$ cat config.mk
export PLATFORM = asap7
export DESIGN_NAME = lc3_execute_flat
export DESIGN_NICKNAME = d
export VERILOG_FILES = /design/src/rtl/lc3_execute_pkg.sv /design/src/rtl/lc3_execute_if.sv /design/src/rtl/lc3_execute_alu.sv /design/src/rtl/lc3_execute.sv /design/src/flat_wrapper.sv
export SDC_FILE = /design/constraint.sdc
export NUM_CORES = 1
export LEC_CHECK = 0
export BUFFER_PORTS_ARGS = -buffer_cell BUFx2_ASAP7_75t_R
export CAP_MARGIN = 20
export CORE_MARGIN = 0.75
export CORE_UTILIZATION = 42
export CORNER = BC
export CTS_BUF_LIST = BUFx16f_ASAP7_75t_R
export CTS_CLUSTER_SIZE = 8
export DETAILED_ROUTE_END_ITERATION = 10
export SYNTH_ARGS = -nofsm -noshare
export SYNTH_HDL_FRONTEND = slang
export SYNTH_SLANG_ARGS = --single-unit
export TNS_END_PERCENT = 100
$ cat constraint.sdc
# times in ps, capacitances in fF
create_clock -name clock -period 760 [get_ports clock]
set_clock_uncertainty 5 [all_clocks]
set_input_delay 190 -clock clock [delete_from_list [all_inputs] [get_ports clock]]
set_output_delay 190 -clock clock [all_outputs]
set_load 5 [all_outputs]
$ cat src/rtl/lc3_execute_pkg.sv
// Shared encodings for the LC3 execute stage: opcodes, E_Control field layout
// and the operand/address selector codes.
package lc3_exec_pkg;

   localparam int DW = 16;
   localparam int RW = 3;

   typedef enum logic [3:0] {
      OP_BR   = 4'b0000,
      OP_ADD  = 4'b0001,
      OP_LD   = 4'b0010,
      OP_ST   = 4'b0011,
      OP_JSR  = 4'b0100,
      OP_AND  = 4'b0101,
      OP_LDR  = 4'b0110,
      OP_STR  = 4'b0111,
      OP_RTI  = 4'b1000,
      OP_NOT  = 4'b1001,
      OP_LDI  = 4'b1010,
      OP_STI  = 4'b1011,
      OP_JMP  = 4'b1100,
      OP_RES  = 4'b1101,
      OP_LEA  = 4'b1110,
      OP_TRAP = 4'b1111
   } opcode_e;

   typedef enum logic [1:0] {
      ALU_ADD  = 2'b00,
      ALU_AND  = 2'b01,
      ALU_NOT  = 2'b10,
      ALU_ZERO = 2'b11
   } alu_ctl_e;

   typedef enum logic [1:0] {
      PC1_OFF11 = 2'b00,
      PC1_OFF9  = 2'b01,
      PC1_OFF6  = 2'b10,
      PC1_ZERO  = 2'b11
   } pcsel1_e;

   localparam logic PC2_NPC = 1'b1;
   localparam logic OP2_REG = 1'b1;

   // E_Control = {alu_control[5:4], pcselect1[3:2], pcselect2[1], op2select[0]}
   function automatic alu_ctl_e alu_ctl_of(input logic [5:0] e);
      return alu_ctl_e'(e[5:4]);
   endfunction

   function automatic pcsel1_e pcsel1_of(input logic [5:0] e);
      return pcsel1_e'(e[3:2]);
   endfunction

   function automatic logic pcsel2_of(input logic [5:0] e);
      return e[1];
   endfunction

   function automatic logic op2sel_of(input logic [5:0] e);
      return e[0];
   endfunction

endpackage

$ cat src/rtl/lc3_execute_if.sv
// decode_out bus from the decode stage into execute.
// There is no valid/ready pair: the execute stage samples every field on a rising
// clock edge whenever enable_execute is high, and ignores the bus otherwise.
interface lc3_execute_if;
   import lc3_exec_pkg::*;

   logic [1:0]    W_Control_in;
   logic [5:0]    E_Control;
   logic [DW-1:0] IR;
   logic [DW-1:0] npc_in;
   logic          Mem_Control_in;

   modport master (
      output W_Control_in, E_Control, IR, npc_in, Mem_Control_in
   );

   modport slave (
      input W_Control_in, E_Control, IR, npc_in, Mem_Control_in
   );
endinterface

$ cat src/rtl/lc3_execute_alu.sv
// Combinational ALU and address adder of the execute stage; operands arrive
// already bypass-resolved.
module lc3_exec_alu
   import lc3_exec_pkg::*;
(
   input  logic [DW-1:0] op1,
   input  logic [DW-1:0] op2,
   input  logic [5:0]    e_control,
   input  logic [10:0]   ir_off,
   input  logic [DW-1:0] npc,
   output logic [DW-1:0] alu_res,
   output logic [DW-1:0] addr
);

   logic [DW-1:0] alu_b;
   logic [DW-1:0] pc_a;
   logic [DW-1:0] pc_b;

   always_comb begin
      alu_b = (op2sel_of(e_control) == OP2_REG) ? op2
                                               : {{(DW-5){ir_off[4]}}, ir_off[4:0]};
      alu_res = '0;
      case (alu_ctl_of(e_control))
         ALU_ADD:  alu_res = op1 + alu_b;
         ALU_AND:  alu_res = op1 & alu_b;
         ALU_NOT:  alu_res = ~op1;
         default:  alu_res = '0;
      endcase
   end

   always_comb begin
      pc_a = '0;
      case (pcsel1_of(e_control))
         PC1_OFF11: pc_a = {{(DW-11){ir_off[10]}}, ir_off[10:0]};
         PC1_OFF9:  pc_a = {{(DW-9){ir_off[8]}}, ir_off[8:0]};
         PC1_OFF6:  pc_a = {{(DW-6){ir_off[5]}}, ir_off[5:0]};
         default:   pc_a = '0;
      endcase
      pc_b = (pcsel2_of(e_control) == PC2_NPC) ? npc : op1;
      // Carry out of bit 15 is intentionally dropped: addresses wrap at 2^16.
      addr = pc_a + pc_b;
   end

endmodule

$ cat src/rtl/lc3_execute.sv
// LC3 execute stage: operand bypass, ALU/address computation and the single
// pipeline register bank feeding memaccess/writeback.
module lc3_execute
   import lc3_exec_pkg::*;
#(
   parameter int DW_P = DW,
   parameter int RW_P = RW
) (
   input  logic             clock,
   input  logic             reset,
   input  logic             enable_execute,
   lc3_execute_if.slave     dec_bus,
   input  logic [DW_P-1:0]  VSR1,
   input  logic [DW_P-1:0]  VSR2,
   input  logic             bypass_alu_1,
   input  logic             bypass_alu_2,
   input  logic             bypass_mem_1,
   input  logic             bypass_mem_2,
   input  logic [DW_P-1:0]  Mem_Bypass_Val,
   output logic [1:0]       W_Control_out,
   output logic             Mem_Control_out,
   output logic [DW_P-1:0]  aluout,
   output logic [DW_P-1:0]  pcout,
   output logic [RW_P-1:0]  dr,
   output logic [RW_P-1:0]  sr1,
   output logic [RW_P-1:0]  sr2,
   output logic [DW_P-1:0]  IR_Exec,
   output logic [2:0]       NZP,
   output logic [DW_P-1:0]  M_Data
);

   opcode_e         opcode;
   logic [DW_P-1:0] op1;
   logic [DW_P-1:0] op2;
   logic [DW_P-1:0] alu_res;
   logic [DW_P-1:0] addr;
   logic            is_alu_op;
   logic [RW_P-1:0] dr_next;
   logic [2:0]      nzp_next;

   assign opcode = opcode_e'(dec_bus.IR[15:12]);

   // Stores read their data register through sr2 from the dr field.
   always_comb begin
      sr1 = dec_bus.IR[8:6];
      if (opcode == OP_ST || opcode == OP_STR || opcode == OP_STI)
         sr2 = dec_bus.IR[11:9];
      else
         sr2 = dec_bus.IR[2:0];
   end

   // aluout fed back here is the pre-edge registered value, so a held stage
   // keeps forwarding the same result.
   always_comb begin
      op1 = bypass_alu_1 ? aluout : (bypass_mem_1 ? Mem_Bypass_Val : VSR1);
      op2 = bypass_alu_2 ? aluout : (bypass_mem_2 ? Mem_Bypass_Val : VSR2);
   end

   lc3_exec_alu u_alu (
      .op1       (op1),
      .op2       (op2),
      .e_control (dec_bus.E_Control),
      .ir_off    (dec_bus.IR[10:0]),
      .npc       (dec_bus.npc_in),
      .alu_res   (alu_res),
      .addr      (addr)
   );

   always_comb begin
      is_alu_op = (opcode == OP_ADD) || (opcode == OP_AND) || (opcode == OP_NOT);
      dr_next   = '0;
      nzp_next  = 3'b000;
      case (opcode)
         OP_ADD, OP_AND, OP_NOT, OP_LD, OP_LDR, OP_LDI, OP_LEA:
            dr_next = dec_bus.IR[11:9];
         default:
            dr_next = '0;
      endcase
      case (opcode)
         OP_BR:   nzp_next = dec_bus.IR[11:9];
         OP_JMP:  nzp_next = 3'b111;
         default: nzp_next = 3'b000;
      endcase
   end

   always_ff @(posedge clock or posedge reset) begin
      if (reset) begin
         W_Control_out   <= '0;
         Mem_Control_out <= 1'b0;
         aluout          <= '0;
         pcout           <= '0;
         dr              <= '0;
         IR_Exec         <= '0;
         NZP             <= '0;
         M_Data          <= '0;
      end else if (enable_execute) begin
         W_Control_out   <= dec_bus.W_Control_in;
         Mem_Control_out <= dec_bus.Mem_Control_in;
         aluout          <= is_alu_op ? alu_res : addr;
         pcout           <= addr;
         dr              <= dr_next;
         IR_Exec         <= dec_bus.IR;
         NZP             <= nzp_next;
         M_Data          <= op2;
      end
   end

endmodule

$ cat src/flat_wrapper.sv
// flat-port wrapper written by rule: the top's interface ports become plain ports
module lc3_execute_flat import lc3_exec_pkg::*;
#(
   parameter int DW_P = DW,
   parameter int RW_P = RW
)
  (clock, reset, enable_execute, VSR1, VSR2, bypass_alu_1, bypass_alu_2, bypass_mem_1, bypass_mem_2, Mem_Bypass_Val, W_Control_out, Mem_Control_out, aluout, pcout, dr, sr1, sr2, IR_Exec, NZP, M_Data, dec_bus_W_Control_in, dec_bus_E_Control, dec_bus_IR, dec_bus_npc_in, dec_bus_Mem_Control_in);
  lc3_execute_if dec_bus_i ();
  input  logic clock;
  input  logic reset;
  input  logic enable_execute;
  input  logic [DW_P-1:0] VSR1;
  input  logic [DW_P-1:0] VSR2;
  input  logic bypass_alu_1;
  input  logic bypass_alu_2;
  input  logic bypass_mem_1;
  input  logic bypass_mem_2;
  input  logic [DW_P-1:0] Mem_Bypass_Val;
  output logic [1:0] W_Control_out;
  output logic Mem_Control_out;
  output logic [DW_P-1:0] aluout;
  output logic [DW_P-1:0] pcout;
  output logic [RW_P-1:0] dr;
  output logic [RW_P-1:0] sr1;
  output logic [RW_P-1:0] sr2;
  output logic [DW_P-1:0] IR_Exec;
  output logic [2:0] NZP;
  output logic [DW_P-1:0] M_Data;
  input wire logic [$bits(dec_bus_i.W_Control_in)-1:0] dec_bus_W_Control_in;
  input wire logic [$bits(dec_bus_i.E_Control)-1:0] dec_bus_E_Control;
  input wire logic [$bits(dec_bus_i.IR)-1:0] dec_bus_IR;
  input wire logic [$bits(dec_bus_i.npc_in)-1:0] dec_bus_npc_in;
  input wire logic [$bits(dec_bus_i.Mem_Control_in)-1:0] dec_bus_Mem_Control_in;
  assign dec_bus_i.W_Control_in = dec_bus_W_Control_in;
  assign dec_bus_i.E_Control = dec_bus_E_Control;
  assign dec_bus_i.IR = dec_bus_IR;
  assign dec_bus_i.npc_in = dec_bus_npc_in;
  assign dec_bus_i.Mem_Control_in = dec_bus_Mem_Control_in;
  lc3_execute #(.DW_P(DW_P), .RW_P(RW_P)) u_core (.clock(clock), .reset(reset), .enable_execute(enable_execute), .dec_bus(dec_bus_i), .VSR1(VSR1), .VSR2(VSR2), .bypass_alu_1(bypass_alu_1), .bypass_alu_2(bypass_alu_2), .bypass_mem_1(bypass_mem_1), .bypass_mem_2(bypass_mem_2), .Mem_Bypass_Val(Mem_Bypass_Val), .W_Control_out(W_Control_out), .Mem_Control_out(Mem_Control_out), .aluout(aluout), .pcout(pcout), .dr(dr), .sr1(sr1), .sr2(sr2), .IR_Exec(IR_Exec), .NZP(NZP), .M_Data(M_Data));
endmodule
Word level (Yosys, flattened, before mapping) --
Cells that the tools add are included.
Storage, ports and cells: input port bits 96, output and inout port bits 79, register bits 73, logic and storage cells 47
Operators by class: eq/ne operators 15, reductions and logical operators 8, bitwise logic cells 2, muxes and demuxes 12, add/sub/neg operators 2
Operators by type and width (count):
- 16-bit 2-to-1 mux | 7
- 16-bit case mux with 3 select lines | 2
- 16-bit adder | 2
- 4-bit == test, second input constant | 5
- 16-bit bitwise AND | 1
- 16-bit NOT | 1
- 4-bit by 3-bit == test with 1-bit output, second input constant | 3
- 4-bit by 2-bit == test with 1-bit output, second input constant | 2
- 7-bit OR reduction | 1
- 3-bit 2-to-1 mux | 2
- 3-bit case mux with 2 select lines | 1
- 2-bit by 1-bit == test with 1-bit output, second input constant | 2
- 2-bit == test, second input constant | 2
- 4-bit by 1-bit == test with 1-bit output, second input constant | 1
- 2-bit zero test | 2
- 4-bit zero test | 1
- 1-bit logical OR | 4

Logic depth before layout (Yosys ltp) --
word-level depth 6, depth in mapped cells 14, mapped depth without buffers 12

By module --
A second synthesis with hierarchy kept.
Second synthesis, totals: cells, all modules 974, area, all modules 113.024 sq um
By module, submodules not included:
- lc3_execute | area each 62.738 sq um, seq. area each 27.673 sq um, instances 1, cells each 491
- lc3_exec_alu | area each 50.286 sq um, seq. area each 0.000 sq um, instances 1, cells each 483

Worst setup path before layout --
OpenSTA, ideal clock, no wires.
kind input port to output port, from input port dec_bus_IR[14], to output port sr2[0], stages 6, setup slack 279.0 ps, required time 565.0 ps, arrival time 286.0 ps, path buffers 1, cell sequence NAND2x1 NAND2x1 OR2x2 BUFx2 NOR2x1 AO21x1
Between the ends: longest elaborated chain between the ends 4, elaborated cells on any way between the ends 6, those cells by class eq/ne (3); mux (1); reduce/logical (2)
RTL lines:
- from (decl) | RTL line flat_wrapper.sv:31 | input wire logic [$bits(dec_bus_i.IR)-1:0] dec_bus_IR;
- 4-bit by 2-bit == test with 1-bit output or 4-bit by 3-bit == test with 1-bit output (tied branches) | RTL line lc3_execute.sv:46 | if (opcode == OP_ST || opcode == OP_STR || opcode == OP_STI)
- 1-bit logical OR | RTL line lc3_execute.sv:46
- 1-bit logical OR * | RTL line lc3_execute.sv:46
- 3-bit 2-to-1 mux * | RTL line lc3_execute.sv:46
- to (decl) | RTL line flat_wrapper.sv:25 | output logic [RW_P-1:0] sr2;
Mark *: on every way between the ends. The rest lies on a longest branch, timed or not.

Worst setup path after layout --
from input port dec_bus_E_Control[1], to register u_core.pcout[12]
Between the ends: longest elaborated chain between the ends 2
RTL lines:
- from (decl) | RTL line flat_wrapper.sv:30 | input wire logic [$bits(dec_bus_i.E_Control)-1:0] dec_bus_E_Control;
- 16-bit 2-to-1 mux | RTL line lc3_execute_alu.sv:39 | pc_b = (pcsel2_of(e_control) == PC2_NPC) ? npc : op1;
- 16-bit adder | RTL line lc3_execute_alu.sv:41 | addr = pc_a + pc_b;
- to (signal assigned) | RTL line lc3_execute.sv:100 | pcout <= addr;
- to (decl) | RTL line lc3_execute.sv:23 | output logic [DW_P-1:0] pcout,
No other way between the ends. A chain may end at the register's enable or synchronous reset.

==> metrics.yaml <==
global_routing:
  grt_pass1_wl_um: 4920
  grt_overflow_total: 0
  grt_pass1_vias: 8581
  grt_max_degree: 59
  grt_usage_pct: 12.1
clock_network:
  numCtsBuffers: 9
  numClockSinks: 73
  clock_path_buffers: 2
  tritoncts: "done"
  cts_root_buf: "BUFx16f"
  cts_resized: 0
  h-tree-depth: 3
  clkTransAtPathRegs_ps: 10
  post-cts-setup-buffers: 0
  clk_latency_ps: 41
  cts-hold-fix-buffers: 0
setup_path:
  worst_ep_arrival_time_ps: 530
  path_max_fanout: 31
  endpoint_kind: "flip-flop"
  startpoint_type: "input pin"
  worstSetupPathType: "in2reg"
  r2r-start: "u_core.aluout[10]"
  worstPathRequired_ps: 778
  startpoint: "dec_bus_E_Control[1]"
logic_synthesis:
  syn_area_um2: 116
  syn_area_per_cell_um2: 0.122
  yosysWarnings: 1
  yosys.area.top_type: "DFFASRHQNx1"
  ys_top_cells_by_area: "DFFASRHQNx1, NAND2x1, AO21x1"
  synth_cells: 946
  synth_top_area_share_pct: 23.9
  ys_seq_elements: 73
  netlist_top_cells_count: "INVx1, NAND2x1, AO21x1"
  netlist-cell-type-count: 48
  ys_seq_area_share_pct: 23.9
  synthArstFlopShare_pct: 100
  synth_ff_type: "DFFASRHQNx1"
  synth_most_common_cell: "INVx1"
layout:
  syn_to_final_growth_pct: 16.5
  fin_area_um2: 135
  final_nets: 1250
  instances_no_fill: 1279
  final_layout_size_suffix_gt1_share_pct: 41.9
  num_antenna_cells: 0
floorplan:
  pin_count: 175
  start_util_pct: 42.4
  die_x_um: 18.1
  coreArea_um2: 273
  die_y_um: 18.1
  die_area_um2: 327
  rows: 61
timing:
  slew_headroom_pct: 51.3
  tightest_slew_ps: 156
  setup_viol: 0
  hold_violations: 0
  max_freq_mhz: 1950
  drv_slew: 0
  fin_crit_sh_pct: 67.3
  min_period_ps: 512
  rsz0062_at_grt: "no"
  fin_tns_setup_ps: 0
pwr:
  p_leak_nw: 74.8
  peakVddDrop_uv: 2590
  powerDensity_mw_per_mm2: 6000
detailed_routing:
  drcViolationCount: 0
  routed-wl-m3_um: 1600
  topRoutingLayerUsed: "M5"
  via_per_inst: 7.60
  m2_length_um: 1300
  post_drt_wl_per_cell_um: 2.58
  dr_wl_m4_um: 347
  dr.pass1.iters: 4
  vias: 9717
  ant_nets: 0
  wl_um: 3300
  first_iter_violations: 213
flow_run:
  drv_cap: 0
hold_path:
  holdCritPathClass: "reg2reg"
  hp-start: "u_core.M_Data[3]"
run_status:
  status: "finished, final reports clean"
place:
  hpwl_um: 2600
  port_buffers: 174
  dp.cells: 1263
  post_dp_cell_area_um2: 131
  routabilityCongestion: 0.588
-- worst max-delay path: stages --
cell and delay, ps:
BUFx2 35, INVx1 49, OR2x2 26, AND5x2 32, FAx1 14, INVx1 13, AO221x1 25, AO22x1 24
AO211x2 24, AND4x1 27, OR2x2 21, XOR2x2 25, OA21x2 14
-- cell usage in the layout, fill, tap and decap left out, drive strengths merged, types with 25 or more instances in the layout --
cell type	instances
OR2	25
DFFASRHQN	73
BUF	186
XNOR2	34
OA21	45
AND2	77
OA211	36
AO21	88
NAND2	105
INV	136
NOR2	43
TIEHI	73
-- routing by layer --
metal | vias up | GRT usage (%)
M7 | - | 0
M6 | 0 | 0
M5 | 0 | 1.84
M4 | 79 | 2.72
M3 | 624 | 24.9
M2 | 5457 | 29.7
M1 | 3557 | -
-- per-stage QoR --
stage          setup slack (ps)  power [mW]  hold WS [ps]  utilization, %
2_1_floorplan               279       0.537          31.2               -
3_3_place_gp                218       0.617          32.9            47.9
3_5_place_dp                215       0.618          33.0            47.9
4_1_cts                     251       0.810          33.2            49.4
5_1_grt                     239       0.833          34.7            49.4
6_report                    248       0.809          33.4            49.4
-- cells by family after synthesis --
| kind of cell | synth area share, % |
|---|---|
| buf+inv | 8.91 |
| xor+xnor | 7.64 |
| simple gates | 25.0 |
| flops | 23.9 |
| fa+ha+maj | 1.26 |
| compound gates | 33.3 |
| other cells | 0.0378 |
-- where the power goes --
group | total (mW) | leakage [nW] | internal (mW) | switching [mW]
Combinational | 0.433 | 62.8 | 0.196 | 0.237
Sequential | 0.184 | 8.62 | 0.159 | 0.0252
Clock | 0.191 | 3.42 | 0.113 | 0.0780
Total | 0.809 | 74.8 | 0.468 | 0.340
-- area by class of cell --
cell class,count,area (um^2)
Inverter,131,5.82
Tie cell,73,3.19
Timing Repair Buffer,177,12.9
Sequential cell,73,27.7
Clock buffer,9,2.89
Clock inverter,7,1.05
Multi-Input combinational cell,687,77.6
Fill cell,1593,138
Tap cell,122,3.56
-- registers in the layout, summed over array words and instances (netlist names) --
| name | cells |
|---|---|
| u_core.NZP | 3 |
| u_core.Mem_Control_out | 1 |
| u_core.dr | 3 |
| u_core.W_Control_out | 2 |
| u_core.IR_Exec | 16 |
| u_core.M_Data | 16 |
| u_core.aluout | 16 |
| u_core.pcout | 16 |
-- final timing paths --
path,depth (start not counted),to,slack (ps)
worst max-delay path,13,u_core.pcout[12],248
worst min-delay path,1,u_core.M_Data[3],33
worst max register to register,10,u_core.aluout[15],426
worst min register to register,1,u_core.M_Data[3],33
max in group asynchronous,3,u_core.M_Data[9],481
min in group asynchronous,2,u_core.dr[1],169
(Power assumes the default switching activity.)
